The PDK used here is IHP SG13G2 with a modified .lib file: the timing, capacitance and power values were changed, while the .lef, .gds and wire RC files are unchanged. All results below are for the modified .lib, and differ from what the original PDK gives.

===== src/rtl/hc_mem_pkg.sv =====
// hc_mem_pkg
// Shared definitions for the data memory subsystem: requester index
// constants used to pack/unpack per-requester vectors, and the address
// width derivation used by data_memory, the arbiter and the CPU.
package hc_mem_pkg;

    localparam int REQ_A = 0;   // Beta CPU datapath
    localparam int REQ_B = 1;   // game-logic / display refresh engine

    // Address width for a memory of 'depth' words (at least one bit so a
    // single-word memory still has a legal port).
    function automatic int addr_width(input int depth);
        return (depth > 1) ? $clog2(depth) : 1;
    endfunction

endpackage


===== src/rtl/data_memory_arbiter_rr_arb2.sv =====
// rr_arb2
// Two-way round-robin arbiter. Holds the priority pointer and turns the
// request vector into a one-hot (or zero) grant vector in the same cycle.
// Ports:
//   clk  - clock
//   rst  - synchronous active-high reset (pointer favours A, no grants)
//   req  - request vector, bit REQ_A / REQ_B
//   gnt  - combinational grant vector, never more than one bit set
module rr_arb2
    import hc_mem_pkg::*;
(
    input  logic       clk,
    input  logic       rst,
    input  logic [1:0] req,
    output logic [1:0] gnt
);

    // 0 = A favoured, 1 = B favoured
    logic prio_reg;

    always_comb begin
        gnt = 2'b00;
        if (!rst) begin
            if (req[REQ_A] && req[REQ_B]) begin
                gnt[REQ_B] = prio_reg;
                gnt[REQ_A] = ~prio_reg;
            end else begin
                gnt = req;
            end
        end
    end

    // The winner hands priority to the other port; idle cycles keep it.
    always_ff @(posedge clk) begin
        if (rst) begin
            prio_reg <= 1'b0;
        end else if (gnt[REQ_A]) begin
            prio_reg <= 1'b1;
        end else if (gnt[REQ_B]) begin
            prio_reg <= 1'b0;
        end
    end

endmodule


===== src/rtl/data_memory_arbiter.sv =====
// data_memory_arbiter
// Round-robin arbiter and sequencer in front of data_memory (one write
// port, one combinational read port). Requesters A and B issue single-word
// reads or writes; at most one is granted per cycle. Writes commit at the
// grant edge, read data is registered and returned one cycle after grant.
// Ports:
//   clk, rst                       - clock, synchronous active-high reset
//   a_req/a_we/a_addr/a_wdata      - requester A transaction (held until gnt)
//   a_gnt                          - combinational grant to A
//   a_rvalid/a_rdata               - registered read return to A
//   b_*                            - same for requester B
//   mem_waddr/mem_write_data/mem_write_en - data_memory write port
//   mem_raddr/mem_read_data        - data_memory read port
module data_memory_arbiter
    import hc_mem_pkg::*;
#(
    parameter int SIZE  = 16,
    parameter int DEPTH = 64,
    localparam int AW   = addr_width(DEPTH)
) (
    input  logic            clk,
    input  logic            rst,

    input  logic            a_req,
    input  logic            a_we,
    input  logic [AW-1:0]   a_addr,
    input  logic [SIZE-1:0] a_wdata,
    output logic            a_gnt,
    output logic            a_rvalid,
    output logic [SIZE-1:0] a_rdata,

    input  logic            b_req,
    input  logic            b_we,
    input  logic [AW-1:0]   b_addr,
    input  logic [SIZE-1:0] b_wdata,
    output logic            b_gnt,
    output logic            b_rvalid,
    output logic [SIZE-1:0] b_rdata,

    output logic [AW-1:0]   mem_waddr,
    output logic [SIZE-1:0] mem_write_data,
    output logic            mem_write_en,
    output logic [AW-1:0]   mem_raddr,
    input  logic [SIZE-1:0] mem_read_data
);

    logic [1:0]            req_vec;
    logic [1:0]            gnt_vec;
    logic [1:0]            we_vec;
    logic [1:0]            rvalid_reg;
    logic [1:0][SIZE-1:0]  rdata_reg;
    logic                  sel_b;

    assign req_vec[REQ_A] = a_req;
    assign req_vec[REQ_B] = b_req;
    assign we_vec[REQ_A]  = a_we;
    assign we_vec[REQ_B]  = b_we;

    rr_arb2 u_arb (
        .clk (clk),
        .rst (rst),
        .req (req_vec),
        .gnt (gnt_vec)
    );

    assign a_gnt = gnt_vec[REQ_A];
    assign b_gnt = gnt_vec[REQ_B];

    // B steers the memory only when granted; otherwise A's fields sit on
    // the ports so the address mux is a single select bit.
    assign sel_b          = gnt_vec[REQ_B];
    assign mem_waddr      = sel_b ? b_addr  : a_addr;
    assign mem_raddr      = sel_b ? b_addr  : a_addr;
    assign mem_write_data = sel_b ? b_wdata : a_wdata;
    assign mem_write_en   = |(gnt_vec & we_vec);

    // Read return: the grant edge captures the combinational read data, so
    // a write granted in the previous cycle is already visible here.
    always_ff @(posedge clk) begin
        if (rst) begin
            rvalid_reg <= 2'b00;
            rdata_reg  <= '0;
        end else begin
            for (int i = 0; i < 2; i++) begin
                rvalid_reg[i] <= gnt_vec[i] & ~we_vec[i];
                if (gnt_vec[i] && !we_vec[i]) begin
                    rdata_reg[i] <= mem_read_data;
                end
            end
        end
    end

    assign a_rvalid = rvalid_reg[REQ_A];
    assign a_rdata  = rdata_reg[REQ_A];
    assign b_rvalid = rvalid_reg[REQ_B];
    assign b_rdata  = rdata_reg[REQ_B];

endmodule


===== config.mk =====
export PLATFORM = ihp-sg13g2
export DESIGN_NAME = data_memory_arbiter
export DESIGN_NICKNAME = d
export VERILOG_FILES = /design/src/rtl/hc_mem_pkg.sv /design/src/rtl/data_memory_arbiter_rr_arb2.sv /design/src/rtl/data_memory_arbiter.sv
export SDC_FILE = /design/constraint.sdc
export NUM_CORES = 1
export LEC_CHECK = 0
export ABC_AREA = 1
export BUFFER_PORTS_ARGS = -buffer_cell sg13g2_buf_2
export CAP_MARGIN = 25
export CELL_PAD_IN_SITES_DETAIL_PLACEMENT = 1
export CELL_PAD_IN_SITES_GLOBAL_PLACEMENT = 1
export CORE_MARGIN = 20
export CORE_UTILIZATION = 33
export DETAILED_ROUTE_END_ITERATION = 6
export GPL_TIMING_DRIVEN = 0
export LIB_FILES = /design/modified/sg13g2_stdcell_typ_1p20V_25C.lib
export PLACE_DENSITY = 0.81
export SYNTH_ARGS = -nofsm -noshare
export SYNTH_HDL_FRONTEND = slang
export SYNTH_HIERARCHICAL = 1
export SYNTH_SLANG_ARGS = --single-unit

===== constraint.sdc =====
create_clock -name clk -period 1.97 [get_ports clk]
set_input_delay 0.394 -clock clk [delete_from_list [all_inputs] [get_ports clk]]
set_output_delay 0.394 -clock clk [all_outputs]
set_load 0.1 [all_outputs]

===== ihp-sg13g2_excerpts/config.mk =====
# Some lines of ihp-sg13g2/config.mk
# The design's config.mk overrides what is set with ?=.
export DONT_USE_CELLS += \
sg13g2_lgcp_1 \
sg13g2_sighold \
sg13g2_slgcp_1 \
sg13g2_dfrbp_2
export CORE_MARGIN ?= 17.5
export PLACE_DENSITY ?= 0.65
export MIN_ROUTING_LAYER    ?= Metal2
export MAX_ROUTING_LAYER    ?= Metal5

===== ihp-sg13g2_excerpts/tech.lef =====
# Some lines of ihp-sg13g2/lef/sg13g2_tech.lef
LAYER Metal1
  TYPE ROUTING ;
  DIRECTION HORIZONTAL ;
  PITCH 0.42 ;
  WIDTH 0.16 ;
END Metal1
LAYER Metal2
  TYPE ROUTING ;
  DIRECTION VERTICAL ;
  PITCH 0.48 ;
  WIDTH 0.20 ;
END Metal2
LAYER Metal3
  TYPE ROUTING ;
  DIRECTION HORIZONTAL ;
  PITCH 0.42 ;
  WIDTH 0.20 ;
END Metal3
LAYER Metal4
  TYPE ROUTING ;
  DIRECTION VERTICAL ;
  PITCH 0.48 ;
  WIDTH 0.20 ;
END Metal4
LAYER Metal5
  TYPE ROUTING ;
  DIRECTION HORIZONTAL ;
  PITCH 0.42 ;
  WIDTH 0.20 ;
END Metal5
# Some lines of ihp-sg13g2/lef/sg13g2_stdcell.lef
SITE CoreSite
  CLASS CORE ;
  SIZE 0.48 BY 3.78 ;
END CoreSite

===== ihp-sg13g2_excerpts/setRC.tcl =====
# Some lines of ihp-sg13g2/setRC.tcl
# Resistance in kohm and capacitance in pF, per um of wire. Final timing uses extracted values instead.
set_layer_rc -layer Metal2 -resistance 2.53519E-03 -capacitance 1.69121E-04
set_layer_rc -layer Metal3 -resistance 1.54329E-03 -capacitance 1.82832E-04
set_layer_rc -layer Metal4 -resistance 6.31424E-04 -capacitance 1.66454E-04
set_layer_rc -layer Metal5 -resistance 6.84051E-04 -capacitance 8.57431E-05
set_wire_rc -signal -resistance 2.07259E-03 -capacitance 1.73072E-04
set_wire_rc -clock -resistance 2.48603E-03 -capacitance 1.44812E-04

===== ihp-sg13g2_excerpts/modified/cells.lib =====
/* modified .lib (not the original values) */
/* Excerpt of the modified library that the flow read. Cells: for some kinds of gate, the type with
   the most total area after synthesis of run 1. It also covers part of the worst setup path after
   synthesis of run 1. Some of that path's arcs have their delay table, with only the index points
   near the path's slews and loads. Of an arc's conditions, only those that set its delay on the
   path are kept. The other tables are samples, cut to their first index points. Everything else is
   left out. */
/* /design/modified/sg13g2_stdcell_typ_1p20V_25C.lib (modified) */
library (sg13g2_stdcell_typ_1p20V_25C) {
  delay_model : table_lookup;
  capacitive_load_unit (1,pf);
  leakage_power_unit : "1pW";
  time_unit : "1ns";
  voltage_unit : "1V";
  nom_voltage : 1.2;
  power_lut_template (POWER_7x7ds1) {
    variable_1 : input_transition_time;
    variable_2 : total_output_net_capacitance;
  }
  lu_table_template (TIMING_DELAY_7x7ds1) {
    variable_1 : input_net_transition;
    variable_2 : total_output_net_capacitance;
  }
  power_lut_template (passive_POWER_7x1ds1) {
    variable_1 : input_transition_time;
  }
  cell (sg13g2_a21oi_1) {
    area : 9.072;
    cell_leakage_power : 114.477;
    pin (Y) {
      direction : "output";
      function : "!((A1*A2)+B1)";
      timing () {
        related_pin : "B1";
        timing_sense : negative_unate;
        timing_type : combinational;
        when : "(A1 * !A2)";
        cell_rise (TIMING_DELAY_7x7ds1) {
          index_1 ("0.0186, 0.0966");
          index_2 ("0.108, 0.18");
          values ( \
            "0.84106, 1.36506", \
            "0.886856, 1.41112" \
          );
        }
      }
      internal_power () {
        related_pin : "B1";
        rise_power (POWER_7x7ds1) {
          index_1 ("0.0186, 0.0966");
          index_2 ("0.001, 0.0234");
          values ( \
            "0.00138901, 0.00166615", \
            "0.00135219, 0.00151201" \
          );
        }
      }
    }
    pin (A1) {
      direction : "input";
      capacitance : 0.00316462;
      rise_capacitance : 0.00313522;
      fall_capacitance : 0.00319402;
    }
    pin (A2) {
      direction : "input";
      capacitance : 0.00320196;
      rise_capacitance : 0.00325061;
      fall_capacitance : 0.00315332;
    }
    pin (B1) {
      direction : "input";
      capacitance : 0.0030222;
      rise_capacitance : 0.00309624;
      fall_capacitance : 0.00294818;
    }
  }
  cell (sg13g2_buf_1) {
    area : 7.2576;
    pin (X) {
      direction : "output";
      function : "A";
      timing () {
        related_pin : "A";
        timing_sense : positive_unate;
        timing_type : combinational;
        cell_rise (TIMING_DELAY_7x7ds1) {
          index_1 ("0.174, 0.3294, 0.6408");
          index_2 ("0.0648, 0.108, 0.18");
          values ( \
            "0.383614, 0.544646, 0.813255", \
            "0.425848, 0.586691, 0.855041", \
            "0.487274, 0.647519, 0.915697" \
          );
        }
      }
    }
    pin (A) {
      direction : "input";
      capacitance : 0.00244446;
      rise_capacitance : 0.00247615;
      fall_capacitance : 0.00241277;
    }
  }
  cell (sg13g2_buf_8) {
    area : 23.5872;
    cell_leakage_power : 1052.89;
    pin (X) {
      direction : "output";
      function : "A";
    }
    pin (A) {
      direction : "input";
      capacitance : 0.00925104;
      rise_capacitance : 0.00940556;
      fall_capacitance : 0.00909654;
    }
  }
  cell (sg13g2_dfrbpq_1) {
    area : 48.9888;
    cell_leakage_power : 490.095;
    pin (Q) {
      direction : "output";
      function : "IQ";
      timing () {
        related_pin : "CLK";
        timing_sense : non_unate;
        timing_type : rising_edge;
        cell_rise (TIMING_DELAY_7x7ds1) {
          index_1 ("0.0186, 0.0966, 0.174");
          index_2 ("0.001, 0.0234, 0.039");
          values ( \
            "0.217274, 0.307963, 0.368172", \
            "0.269497, 0.360986, 0.421356", \
            "0.305177, 0.396498, 0.456853" \
          );
        }
      }
    }
    pin (CLK) {
      direction : "input";
      capacitance : 0.00238192;
      rise_capacitance : 0.00255364;
      fall_capacitance : 0.00218159;
      internal_power () {
        rise_power (passive_POWER_7x1ds1) {
          index_1 ("0.0186, 0.0966");
          values ( \
            "0.00662808, 0.0063963" \
          );
        }
      }
    }
    pin (D) {
      direction : "input";
      capacitance : 0.00122087;
      rise_capacitance : 0.0012122;
      fall_capacitance : 0.00122956;
    }
    pin (RESET_B) {
      direction : "input";
      capacitance : 0.00437453;
      rise_capacitance : 0.00438307;
      fall_capacitance : 0.00436741;
    }
    ff (IQ,IQN) {
      clear : "RESET_B'";
      clocked_on : "CLK";
      next_state : "D";
    }
  }
  cell (sg13g2_inv_4) {
    area : 10.8864;
    cell_leakage_power : 198.993;
    pin (Y) {
      direction : "output";
      function : "!(A)";
      timing () {
        related_pin : "A";
        timing_sense : negative_unate;
        timing_type : combinational;
        cell_rise (TIMING_DELAY_7x7ds1) {
          index_1 ("0.0186, 0.0966, 0.174");
          index_2 ("0.001, 0.0936");
          values ( \
            "0.0170442, 0.0860978", \
            "0.0316873, 0.12936", \
            "0.0387303, 0.163547" \
          );
        }
      }
    }
    pin (A) {
      direction : "input";
      capacitance : 0.0126798;
      rise_capacitance : 0.0129072;
      fall_capacitance : 0.0124524;
    }
  }
  cell (sg13g2_mux2_1) {
    area : 18.144;
    cell_leakage_power : 352.265;
    pin (X) {
      direction : "output";
      function : "(!S*A0)+(S*A1)";
      timing () {
        related_pin : "S";
        timing_sense : positive_unate;
        timing_type : combinational;
        when : "(!A0 * A1)";
        cell_rise (TIMING_DELAY_7x7ds1) {
          index_1 ("0.0966, 0.174");
          index_2 ("0.0648, 0.108, 0.18");
          values ( \
            "0.349664, 0.489963, 0.723058", \
            "0.378437, 0.518588, 0.751782" \
          );
        }
      }
      internal_power () {
        related_pin : "S";
        rise_power (POWER_7x7ds1) {
          index_1 ("0.0186, 0.0966");
          index_2 ("0.001, 0.0234, 0.039");
          values ( \
            "0.00889523, 0.00926822, 0.00929517", \
            "0.00880572, 0.0091598, 0.00921703" \
          );
        }
      }
    }
    pin (A0) {
      direction : "input";
      capacitance : 0.00236347;
      rise_capacitance : 0.00239956;
      fall_capacitance : 0.00232737;
    }
    pin (A1) {
      direction : "input";
      capacitance : 0.00245192;
      rise_capacitance : 0.00248787;
      fall_capacitance : 0.00241597;
    }
    pin (S) {
      direction : "input";
      capacitance : 0.00429276;
      rise_capacitance : 0.0043321;
      fall_capacitance : 0.00425343;
    }
  }
  cell (sg13g2_nand2_2) {
    area : 10.8864;
    cell_leakage_power : 207.168;
    pin (Y) {
      direction : "output";
      function : "!(A*B)";
      timing () {
        related_pin : "A";
        timing_sense : negative_unate;
        timing_type : combinational;
        cell_fall (TIMING_DELAY_7x7ds1) {
          index_1 ("0.0186, 0.0966");
          index_2 ("0.001, 0.0468");
          values ( \
            "0.0455248, 0.210719", \
            "0.0798093, 0.278611" \
          );
        }
      }
    }
    pin (A) {
      direction : "input";
      capacitance : 0.00598303;
      rise_capacitance : 0.00608212;
      fall_capacitance : 0.00588396;
    }
    pin (B) {
      direction : "input";
      capacitance : 0.00611305;
      rise_capacitance : 0.00636897;
      fall_capacitance : 0.00585713;
    }
  }
  cell (sg13g2_nor3_1) {
    area : 9.072;
    cell_leakage_power : 140.724;
    pin (Y) {
      direction : "output";
      function : "!(A+B+C)";
      timing () {
        related_pin : "A";
        timing_sense : negative_unate;
        timing_type : combinational;
        cell_rise (TIMING_DELAY_7x7ds1) {
          index_1 ("0.0186, 0.0966");
          index_2 ("0.001, 0.0234");
          values ( \
            "0.110544, 0.396867", \
            "0.14737, 0.436297" \
          );
        }
      }
    }
    pin (A) {
      direction : "input";
      capacitance : 0.00222813;
      rise_capacitance : 0.0021979;
      fall_capacitance : 0.00225835;
    }
    pin (B) {
      direction : "input";
      capacitance : 0.00223647;
      rise_capacitance : 0.00222936;
      fall_capacitance : 0.00224359;
    }
    pin (C) {
      direction : "input";
      capacitance : 0.00214508;
      rise_capacitance : 0.00220237;
      fall_capacitance : 0.00208779;
    }
  }
  cell (sg13g2_o21ai_1) {
    area : 9.072;
    cell_leakage_power : 135.505;
    pin (Y) {
      direction : "output";
      function : "!((A1+A2)*B1)";
      timing () {
        related_pin : "A1";
        timing_sense : negative_unate;
        timing_type : combinational;
        cell_rise (TIMING_DELAY_7x7ds1) {
          index_1 ("0.0186, 0.0966");
          index_2 ("0.001, 0.0234, 0.039");
          values ( \
            "0.0802098, 0.268352, 0.397181", \
            "0.114418, 0.307238, 0.436406" \
          );
        }
      }
    }
    pin (A1) {
      direction : "input";
      capacitance : 0.00370871;
      rise_capacitance : 0.0038106;
      fall_capacitance : 0.00360681;
    }
    pin (A2) {
      direction : "input";
      capacitance : 0.00367466;
      rise_capacitance : 0.00388029;
      fall_capacitance : 0.00346903;
    }
    pin (B1) {
      direction : "input";
      capacitance : 0.00353059;
      rise_capacitance : 0.00362958;
      fall_capacitance : 0.0034316;
    }
  }
  cell (sg13g2_tiehi) {
    area : 7.2576;
    cell_leakage_power : 58.0661;
    pin (L_HI) {
      direction : "output";
      function : "1";
    }
  }
}

Results with the modified .lib:
Yosys cells after proc, flatten, opt, wreduce, memory -nomap -nowiden
Cells that the tools add are included.
{ "word_totals": {"register_bits": 35, "in_bits": 66, "out_inout_bits": 65, "wordCells": 23} }
{ "classes": {"muxes": 6, "bitwise": 6, "n_reduce_logical": 7} }
{ "ops": {"columns": ["cell", "n"], "rows": [
  ["16-bit two-way mux", 1],
  ["6-bit two-way mux", 1],
  ["2-bit two-way mux", 2],
  ["1-bit logical AND", 3],
  ["1-bit NOT", 3],
  ["1-bit AND", 2],
  ["2-bit AND", 1],
  ["1-bit zero test", 2],
  ["1-bit two-way mux", 2],
  ["2-bit nonzero test", 1],
  ["2-bit OR reduction", 1]
]} }

Logic depth before layout (Yosys ltp)
Gate-level depths: netlist of run 1.
{ "logic_depth": {"depth_word": 5, "ltp_mapped": 8, "depth_no_buf": 6} }

Cells and area by module
Netlist of run 1, hierarchy kept.
{ "modules_own_cells": {"columns": ["mod", "instances", "cells_per_inst", "area_per_inst_um2", "seq_area_each_um2"], "rows": [
  ["data_memory_arbiter", 1, 181, 3267.7, 1665.6],
  ["rr_arb2", 1, 11, 145.2, 49.0]
]} }

Least setup slack after synthesis of run 1
Ideal clock, no wire load.
{ "synth_path": {"kind": "in2out", "startpoint": "input rst", "endpoint": "output mem_waddr[0]", "arrival_ns": 2.993, "t_required_ns": 1.576, "slack_ns": -1.417, "cell_stages": 6, "path_buffers": 2, "path_cell_list": "inv_4 > nand2_2 > a21oi_1 > buf_2 > mux2_1 > buf_1"} }
{ "synth_via": {"elab_chain_cells": 2} }
{ "synth_lines": {"columns": ["element", "line_no", "rtl"], "rows": [
  ["start, declared", "data_memory_arbiter.sv:22", "input logic rst,"],
  ["2-bit two-way mux", "data_memory_arbiter_rr_arb2.sv:23", "if (!rst) begin"],
  ["via b_gnt", "data_memory_arbiter.sv:36", "output logic b_gnt,"],
  ["6-bit two-way mux", null, null],
  ["end, declared", "data_memory_arbiter.sv:40", "output logic [AW-1:0] mem_waddr,"]
]} }
The timed path passes the listed nets, and every way through them passes these cells.

Final worst setup path of run 1
{ "layout_path": {"startpoint": "register u_arb.prio_reg", "endpoint": "output mem_waddr[0]"} }
{ "layout_via": {"elab_chain_cells": 3} }
{ "layout_lines": {"columns": ["element", "line_no", "rtl"], "rows": [
  ["start, declared", "data_memory_arbiter_rr_arb2.sv:19", "logic prio_reg;"],
  ["start signal, assigned", "data_memory_arbiter_rr_arb2.sv:36", "prio_reg <= 1'b0;"],
  ["start signal, assigned", "data_memory_arbiter_rr_arb2.sv:38", "prio_reg <= 1'b1;"],
  ["start signal, assigned", "data_memory_arbiter_rr_arb2.sv:40", "prio_reg <= 1'b0;"],
  ["2-bit two-way mux", "data_memory_arbiter_rr_arb2.sv:24", "if (req[REQ_A] && req[REQ_B]) begin"],
  ["2-bit two-way mux", "data_memory_arbiter_rr_arb2.sv:23", null],
  ["6-bit two-way mux", "data_memory_arbiter.sv:72", "assign mem_waddr = sel_b ? b_addr : a_addr;"]
]} }
No other way between the ends.

Use of the excerpt's cells after synthesis of run 1
{ "synth_cell_usage": {"columns": ["lib_cell", "n", "total_area_um2"], "rows": [
  ["dfrbpq_1", 35, 1714.6],
  ["mux2_1", 22, 399.2],
  ["a21oi_1", 34, 308.4],
  ["nor3_1", 23, 208.7],
  ["buf_8", 3, 70.8],
  ["buf_1", 9, 65.3],
  ["nand2_2", 5, 54.4],
  ["inv_4", 3, 32.7],
  ["o21ai_1", 2, 18.1],
  ["tiehi", 2, 14.5],
  ["other types (8)", 54, 526.2],
  ["total", 192, 3412.9]
]} }

Worst setup path after synthesis of run 1, arc by arc
Ideal clock, no wire load.
{ "synth_launch": {"kind": "in2out", "input_arrival_ns": 0.3940} }
{ "synth_arcs": {"columns": ["lib_cell", "pins", "edges", "input_slew_ns", "load_cap_pF", "arc_delay_ns"], "rows": [
  ["inv_4", "A to Y", "fall to rise", 0.0000, 0.0158, 0.0235],
  ["nand2_2", "A to Y", "rise to fall", 0.0209, 0.0030, 0.0536],
  ["a21oi_1", "B1 to Y", "fall to rise", 0.0367, 0.1215, 0.9501],
  ["buf_2", "A to X", "rise to rise", 1.2734, 0.0433, 0.4846],
  ["mux2_1", "S to X", "rise to rise", 0.1649, 0.1025, 0.4973],
  ["buf_1", "A to X", "rise to rise", 0.4958, 0.1000, 0.5895]
]} }
{ "synth_capture": {"arrival_ns": 2.9926, "t_required_ns": 1.5760, "slack_ns": -1.4166} }

Results with the modified .lib:
==> results of run 1 <==
-- area by class of cell --
| cell class | instances | share of cell area |
|---|---|---|
| plain buffers | 16 | 0.0488 |
| repair buffers | 162 | 0.347 |
| inverters | 5 | 0.00952 |
| multi-input cells | 131 | 0.244 |
| clock buffers | 14 | 0.0274 |
| tie cells | 35 | 0.0417 |
| flip-flops and latches | 35 | 0.282 |
-- metrics by stage --
stage	TNS, ns	total power, mW	utilization
after floorplan	-8.58	0.980	-
after global placement	-5.44	1.10	0.497
after detailed placement	-17.62	1.11	0.507
after CTS	-0.659	1.54	0.587
after global routing	-1.46	1.63	0.612
final	-0.0401	1.57	0.612
-- power by group --
group / switching [mW] / total (mW) / internal (mW)
clock: 0.164 / 0.341 / 0.177
sequential: 0.0106 / 0.608 / 0.598
combinational: 0.397 / 0.617 / 0.220
-- cells in the final DEF (no fill, tap or decap), drive strengths merged --
master and instances:
a21oi 34, buf 192, dfrbpq 35, inv 5
mux2 22, nand2 6, nor2 34, nor2b 1
nor3 32, o21ai 2, tiehi 35
-- kinds of logic (layout without fill, tap and decap cells) --
group / count (synthesis) / after routing / share of synthesized area
simple gates: 73 / 73 / 0.208
other cells: 2 / 35 / 0.00425
compound gates: 36 / 36 / 0.0957
buf+inv: 24 / 197 / 0.0728
mux: 22 / 22 / 0.117
flops: 35 / 35 / 0.502
-- critical path, stage by stage, from the launching register on --
cell and delay, ns:
dfrbpq_2 0.29, inv_2 0.04, a21oi_2 0.15, buf_8 0.17, buf_16 0.11, mux2_2 0.27, buf_8 0.15, buf_16 0.12
-- timing repair --
item | CTS | global route
endpoints found under the hold margin | 0 | 0
resized for setup | 77 | 20
pin swaps | 1 | 3
setup buffers | 10 | 10
setup endpoints to repair | 30 | 36
-- how the worst max path moves through the flow --
stage                         end  slack (ns)                   startpoint
6_report             mem_waddr[0]       -0.03  u_arb/prio_reg$_SDFFE_PP0P_
5_1_grt              mem_waddr[0]       -0.13  u_arb/prio_reg$_SDFFE_PP0P_
4_1_cts        mem_write_data[11]       -0.07  u_arb/prio_reg$_SDFFE_PP0P_
3_5_place_dp   mem_write_data[11]       -0.85                          rst
3_3_place_gp         mem_waddr[0]       -0.28                          rst
2_1_floorplan        mem_write_en       -0.76                          rst
-- layer usage --
layer,global-route usage,share of wire,vias up
Metal2,0.223,0.60,936
Metal5,0,0.0020,-
Metal3,0.112,0.38,33
Metal1,-,-,1057
Metal4,0.00189,0.014,4
==> flow_summary.yaml, run 1 <==
placement:
  post-place-ws_ns: -0.849
  gp_congestion: 0.533
  io_buffers: 130
  dp_cells: 369
  dpl-instance-area_um2: 5040
  dp_hpwl_mm: 9.77
worst_setup_path:
  crit_path_end_kind: "output pin"
  worstPathArrival_ns: 1.61
  crit_fanout: 8
  start_kind: "flop"
  reg2regPathDepth: 9
  required_ns: 1.58
  r2r_start: "u_arb/prio_reg$_SDFFE_PP0P_"
  criticalPathCategory: "flop to output pin"
  reg2reg_slack_ns: 0.20
  rr_endpoint: "b_rdata[8]$_SDFFE_PP0P_"
timing:
  fin_ws_ns: -0.0346
  hold_violations: 0
  drv_slew: 0
  drv_fanout: 0
  tightest_slew_ns: 0.309
  period_minus_slack_ns: 2.00
  fin_skew_ns: 0.00368
  fmax_mhz: 499
  rsz0062_at_grt: "yes"
  relSlewSlack: 0.877
  min_period_over_period: 1.02
  setup_viol: 3
  hold_slack_ns: 0.291
clock_network:
  insertion_delay_ns: 0.32
  cts_sinks: 35
  clock_path_buffers: 2
  cts_max_level: 3
  cts_root_buf: "buf_4"
  cts_inserted_buffers: 9
  cts_hold_buffers: 0
  cts_tree: "done"
  clk_pin_slew_ns: 0.05
global_route:
  grt_overflow: 0
  grt_max_degree: 9
  grt_use_total: 0.0806
  grt_pass1_vias: 2235
  antenna_found_initial: 0
  grt_pass1_wl_mm: 17.2
route:
  routed_wl_mm: 12.3
  first_iter_violations: 125
  wire_per_inst_um: 31.0
  wl_metal2_mm: 7.44
  detail-route-antenna-nets: 0
  dr.pass1.iters: 4
  drc: 0
  route.metal3.wl_mm: 4.69
  vias: 2030
  viasPerCell: 5.10
  wl_metal4_um: 167
worst_hold_path:
  hold_start: "rst"
  hold_depth: 2
  hold_class: "input pin to flop"
  min_to: "a_rdata[4]$_SDFFE_PP0P_"
die:
  fp.dieW_um: 142
  fp.dieArea_um2: 20100
  nWellTaps: 0
  start_util: 0.343
  die_h_um: 142
  core_area_um2: 9950
  fp-row-count: 26
  io_pins: 131
status:
  status: "finished with violations"
  violations: "negative setup slack"
pwr:
  leakage_nw: 300
  power_density_nw_per_um2: 257
  ir_worst_vdd_uv: 2670
logic_synthesis:
  synthCells: 192
  synth_area_leaders: "dfrbpq_1 50%, mux2_1 12%, a21oi_1 9.0%, nor3_1 6.1%, nor2_1 5.3%"
  syn-cell-area_um2: 3410
  synth_top_area_share: 0.502
  synth_cell_types: 18
  avgSynthCellArea_um2: 17.8
  synth_top_area_cell: "dfrbpq_1"
  synth_seq_area_share: 0.502
  yosys_warnings: 4
  yosys.cell_count.top_type: "dfrbpq_1"
  synthTopCellsByCount: "35 x dfrbpq_1, 34 x a21oi_1, 25 x nor2_1, 23 x nor3_1, 22 x mux2_1"
  ys.flop_type: "dfrbpq_1"
  synth_seq_cells: 35
flow_run:
  max-cap-violations: 0
layout:
  multi_input_area_um2: 1490
  drive_gt1_frac: 0.538
  fillers: 650
  num_antenna_cells: 0
  fin_cells: 398
  area_delta_synth_final_pct: 78.6
  register_area_um2: 1720
  fin_nets: 461
  design_area_um2: 6100
(Power assumes the default switching activity.)
==> inputs of run 2 (changes only) <==
--- a/config.mk
+++ b/config.mk
@@ -6,6 +6,7 @@
 export NUM_CORES = 1
 export LEC_CHECK = 0
 export ABC_AREA = 1
+export ABC_CLOCK_PERIOD_IN_PS = 1970
 export BUFFER_PORTS_ARGS = -buffer_cell sg13g2_buf_2
 export CAP_MARGIN = 25
 export CELL_PAD_IN_SITES_DETAIL_PLACEMENT = 1
@@ -16,6 +17,7 @@
 export GPL_TIMING_DRIVEN = 0
 export LIB_FILES = /design/modified/sg13g2_stdcell_typ_1p20V_25C.lib
 export PLACE_DENSITY = 0.81
+export SETUP_SLACK_MARGIN = 0.05
 export SYNTH_ARGS = -nofsm -noshare
 export SYNTH_HDL_FRONTEND = slang
 export SYNTH_HIERARCHICAL = 1
Results with the modified .lib:
==> flow_summary.yaml, run 2 (same netlist as run 1, synthesis figures left out) <==
route:
  dr.pass1.iters: 4
  first_iter_violations: 112
  detail-route-antenna-nets: 0
  wl_metal4_um: 303
  wire_per_inst_um: 31.6
  wl_metal2_mm: 7.54
  route.metal3.wl_mm: 4.72
  vias: 2034
  routed_wl_mm: 12.6
  drc: 0
  viasPerCell: 5.11
placement:
  io_buffers: 130
  dp_hpwl_mm: 9.77
  gp_congestion: 0.533
  dp_cells: 369
die:
  io_pins: 131
  fp.dieW_um: 142
  start_util: 0.343
  core_area_um2: 9950
  die_h_um: 142
  nWellTaps: 0
  fp.dieArea_um2: 20100
  fp-row-count: 26
global_route:
  grt_max_degree: 9
  antenna_found_initial: 0
  grt_use_total: 0.0809
  grt_pass1_vias: 2236
  grt_pass1_wl_mm: 17.3
  grt_overflow: 0
timing:
  fin_ws_ns: -0.0246
  setup_viol: 2
  period_minus_slack_ns: 1.99
  hold_slack_ns: 0.292
  tightest_slew_ns: 0.305
  fin_skew_ns: 0.00484
  min_period_over_period: 1.01
  rsz0062_at_grt: "yes"
  fmax_mhz: 501
  drv_fanout: 0
  drv_slew: 0
  relSlewSlack: 0.879
  hold_violations: 0
worst_setup_path:
  reg2reg_slack_ns: 0.20
  max_stage_delay_ns: 0.29
  crit_fanout: 8
  required_ns: 1.58
  start_kind: "flop"
  crit_path_end_kind: "output pin"
  cp_num_cells: 7
  crit_family: "buffers and inverters"
  crit_path_top_delay_cell: "dfrbpq_2"
  worstPathArrival_ns: 1.60
  worstPathCellList: "inv_2, a21oi_2, buf_8, buf_16, mux2_2, buf_8, buf_16"
  reg2regPathDepth: 9
  crit_buf_inv: 5
  criticalPathCategory: "flop to output pin"
worst_hold_path:
  hold_class: "input pin to flop"
  hold_depth: 2
layout:
  fin_nets: 461
  num_antenna_cells: 0
  area_delta_synth_final_pct: 83.0
  fin_cells: 398
  final_core_util: 0.627
  final_cell_mix: "104 x buf_2, 35 x tiehi, 34 x dfrbpq_1"
  drive_gt1_frac: 0.543
  final_common_cell: "buf_2"
pwr:
  ir_worst_vdd_uv: 2810
  leakage_nw: 297
  power_density_nw_per_um2: 254
clock_network:
  cts_max_level: 3
  cts_tree: "done"
  clk_pin_slew_ns: 0.05
  cts_inserted_buffers: 9
  cts_root_buf: "buf_4"
  insertion_delay_ns: 0.31
  clock_path_buffers: 2
  cts_sinks: 35
status:
  violations: "negative setup slack"
  status: "finished with violations"
flow_run:
  max-cap-violations: 0
-- run 2: cell types whose count changed in the layout (fill, tap and decap cells not counted) --
| cell | previous run | this run |
|---|---|---|
| buf_16 | 11 | 14 |
| buf_1 | 33 | 31 |
| buf_2 | 105 | 104 |
| buf_4 | 14 | 10 |
| buf_8 | 29 | 33 |
-- run 2: worst paths after layout --
path                                                  start                        to
worst max-delay path            u_arb/prio_reg$_SDFFE_PP0P_              mem_waddr[0]
worst min-delay path                                    rst   a_rdata[5]$_SDFFE_PP0P_
worst max register to register  u_arb/prio_reg$_SDFFE_PP0P_  a_rdata[12]$_SDFFE_PP0P_
worst min register to register      a_rdata[9]$_SDFFE_PP0P_   a_rdata[9]$_SDFFE_PP0P_
-- run 2: cell type report --
class / count / area [um2]
Tie cell: 35 / 254
Multi-Input combinational cell: 131 / 1490
Inverter: 5 / 58.1
Sequential cell: 35 / 1720
Buffer: 18 / 359
Clock buffer: 14 / 167
Timing Repair Buffer: 160 / 2200
Fill cell: 639 / 3710
-- run 2: timing repair --
item | in CTS | in global routing
hold buffers | 0 | 0
setup endpoints to repair | 36 | 37
setup buffers | 13 | 5
pin swaps | 3 | 2
hold endpoints to repair | 0 | 0
gates resized for setup | 84 | 22
-- run 2: metal layers --
metal	vias up	global-route usage	part of all wire
Metal1	1054	-	-
Metal3	34	0.111	0.38
Metal5	-	0	0
Metal4	0	0.00189	0.024
Metal2	946	0.226	0.60
-- run 2: power by group --
| group | internal (mW) | switching [mW] |
|---|---|---|
| Sequential | 0.598 | 0.0105 |
| Clock | 0.177 | 0.162 |
| Combinational | 0.237 | 0.402 |
| Total | 1.01 | 0.575 |
-- run 2: stage by stage --
| stage | power, mW | TNS, ns | instance area [um2] | setup WS, ns |
|---|---|---|---|---|
| floorplan | 0.980 | -8.58 | 3760 | -0.762 |
| global placement | 1.10 | -5.44 | 4940 | -0.279 |
| detailed placement | 1.11 | -17.62 | 5040 | -0.849 |
| CTS | 1.56 | -0.671 | 5990 | -0.0712 |
| global route | 1.65 | -1.42 | 6250 | -0.136 |
| finish | 1.59 | -0.0457 | 6250 | -0.0246 |
==> inputs of run 3 (changes only) <==
--- a/config.mk
+++ b/config.mk
@@ -14,7 +14,6 @@
 export CORE_MARGIN = 20
 export CORE_UTILIZATION = 33
 export DETAILED_ROUTE_END_ITERATION = 6
-export GPL_TIMING_DRIVEN = 0
 export LIB_FILES = /design/modified/sg13g2_stdcell_typ_1p20V_25C.lib
 export PLACE_DENSITY = 0.81
 export SETUP_SLACK_MARGIN = 0.05
Results with the modified .lib:
==> flow_summary.yaml, run 3 (same netlist as run 1, synthesis figures left out) <==
route:
  drc: 0
  routed_wl_mm: 10.9
  viasPerCell: 4.98
  wire_per_inst_um: 28.8
  detail-route-antenna-nets: 0
  dr.pass1.iters: 4
  first_iter_violations: 70
  vias: 1893
timing:
  rsz0062_at_grt: "yes"
  tightest_slew_ns: 0.319
  period_minus_slack_ns: 1.92
  fmax_mhz: 521
  hold_violations: 0
  min_period_over_period: 0.975
  drv_slew: 0
  relSlewSlack: 0.873
  drv_fanout: 0
  setup_viol: 0
  fin_skew_ns: 0.00323
die:
  core_area_um2: 9950
  fp.dieArea_um2: 20100
  nWellTaps: 0
  fp.dieW_um: 142
  io_pins: 131
  fp-row-count: 26
  start_util: 0.343
  die_h_um: 142
pwr:
  switching_share: 0.366
  p_int_uw: 943
  power_density_nw_per_um2: 266
  ir_worst_vdd_uv: 1670
  pwr-share-comb: 0.366
  clkPwrFrac: 0.225
  p_switching_uw: 545
  sequentialPowerShare: 0.408
  power_mw: 1.49
  leakage_nw: 312
placement:
  dp_cells: 364
  gp_congestion: 0.526
  dpl-instance-area_um2: 5090
  io_buffers: 130
  dp_hpwl_mm: 9.38
worst_hold_path:
  hold_class: "input pin to flop"
worst_setup_path:
  criticalPathCategory: "flop to output pin"
  crit_path_top_delay_cell: "dfrbpq_2"
  crit_fanout: 8
  reg2reg_slack_ns: 0.26
  crit_path_end_kind: "output pin"
  crit_buf_inv: 4
  worstPathArrival_ns: 1.53
  required_ns: 1.58
  worstPathCellList: "inv_2, a21oi_2, buf_1, buf_8, mux2_2, buf_4"
  crit_family: "buffers and inverters"
  start_kind: "flop"
  max_stage_delay_ns: 0.28
global_route:
  grt_pass1_wl_mm: 15.4
  antenna_found_initial: 0
  grt_use_total: 0.0727
  grt_max_degree: 9
  grt_pass1_vias: 2057
  grt_overflow: 0
clock_network:
  cts_max_level: 3
  cts_sinks: 35
  clk_pin_slew_ns: 0.05
  cts_tree: "done"
  cts_hold_buffers: 0
  cts_root_buf: "buf_4"
  cts_inserted_buffers: 9
  clock_path_buffers: 2
  insertion_delay_ns: 0.32
status:
  status: "completed"
layout:
  fin_nets: 443
  drive_gt1_frac: 0.529
  area_delta_synth_final_pct: 63.8
  final_cell_mix: "99 x buf_2, 35 x tiehi, 34 x dfrbpq_1"
  final_common_cell: "buf_2"
  num_antenna_cells: 0
  fillers: 679
  fin_cells: 380
  design_area_um2: 5590
flow_run:
  max-cap-violations: 0
-- run 3: cell count changes in the layout (fill, tap and decap cells not counted) --
cell | before | now
buf_1 | 31 | 27
buf_16 | 14 | 6
buf_2 | 104 | 99
buf_4 | 10 | 31
buf_8 | 33 | 11
nand2_1 | 0 | 1
nand2_2 | 6 | 5
-- run 3: worst paths after layout --
check,startpoint,to,cells past startpoint
setup / recovery,u_arb/prio_reg$_SDFFE_PP0P_,mem_raddr[1],6
hold / removal,mem_read_data[1],a_rdata[1]$_SDFFE_PP0P_,3
setup reg to reg,u_arb/prio_reg$_SDFFE_PP0P_,b_rdata[12]$_SDFFE_PP0P_,7
hold reg to reg,a_rdata[5]$_SDFFE_PP0P_,a_rdata[5]$_SDFFE_PP0P_,2
-- run 3: final cells by class --
cell class              instances  area, um2  share of cell area
tie cells                      35        254              0.0454
inverters                       5       58.1              0.0104
flip-flops and latches         35       1720               0.307
repair buffers                160       1910               0.341
multi-input cells             131       1490               0.266
clock buffers                  14        167              0.0299
-- run 3: timing repair --
item                       CTS  global route
setup buffers                1             1
setup endpoints to repair   29            29
pin swaps                    1             1
resized for setup           35            11
-- run 3: power groups by stage --
stage,logic (mW),registers (mW),clock network [mW]
floorplan,0.262,0.717,0
global placement,0.490,0.616,0
detailed placement,0.498,0.617,0
CTS,0.532,0.608,0.345
global route,0.568,0.609,0.379
finish,0.545,0.608,0.335
-- run 3: stage by stage --
stage	util	setup TNS (ns)	hold WS (ns)	setup WS [ns]
5_1_grt	0.562	-0.900	0.308	-0.0744
3_5_place_dp	0.511	-0.786	0.407	-0.115
3_3_place_gp	0.511	0	0.399	0.00698
2_1_floorplan	-	-8.58	0.479	-0.762
4_1_cts	0.552	0	0.320	0.00711
6_report	0.562	0	0.331	0.0493
-- run 3: tightest hold or removal path, cell delays in order --
cell,delay [ns]
buf_2,0.08
nor2_2,0.08
nor3_2,0.05
-- run 3: metal layers --
metal	share of wire	wire [um]	vias to the layer above	GRT usage
Metal1	-	-	1019	-
Metal2	0.61	6630	868	0.203
Metal3	0.39	4300	6	0.101
Metal4	0.0016	17	0	0
Metal5	0	0	-	0
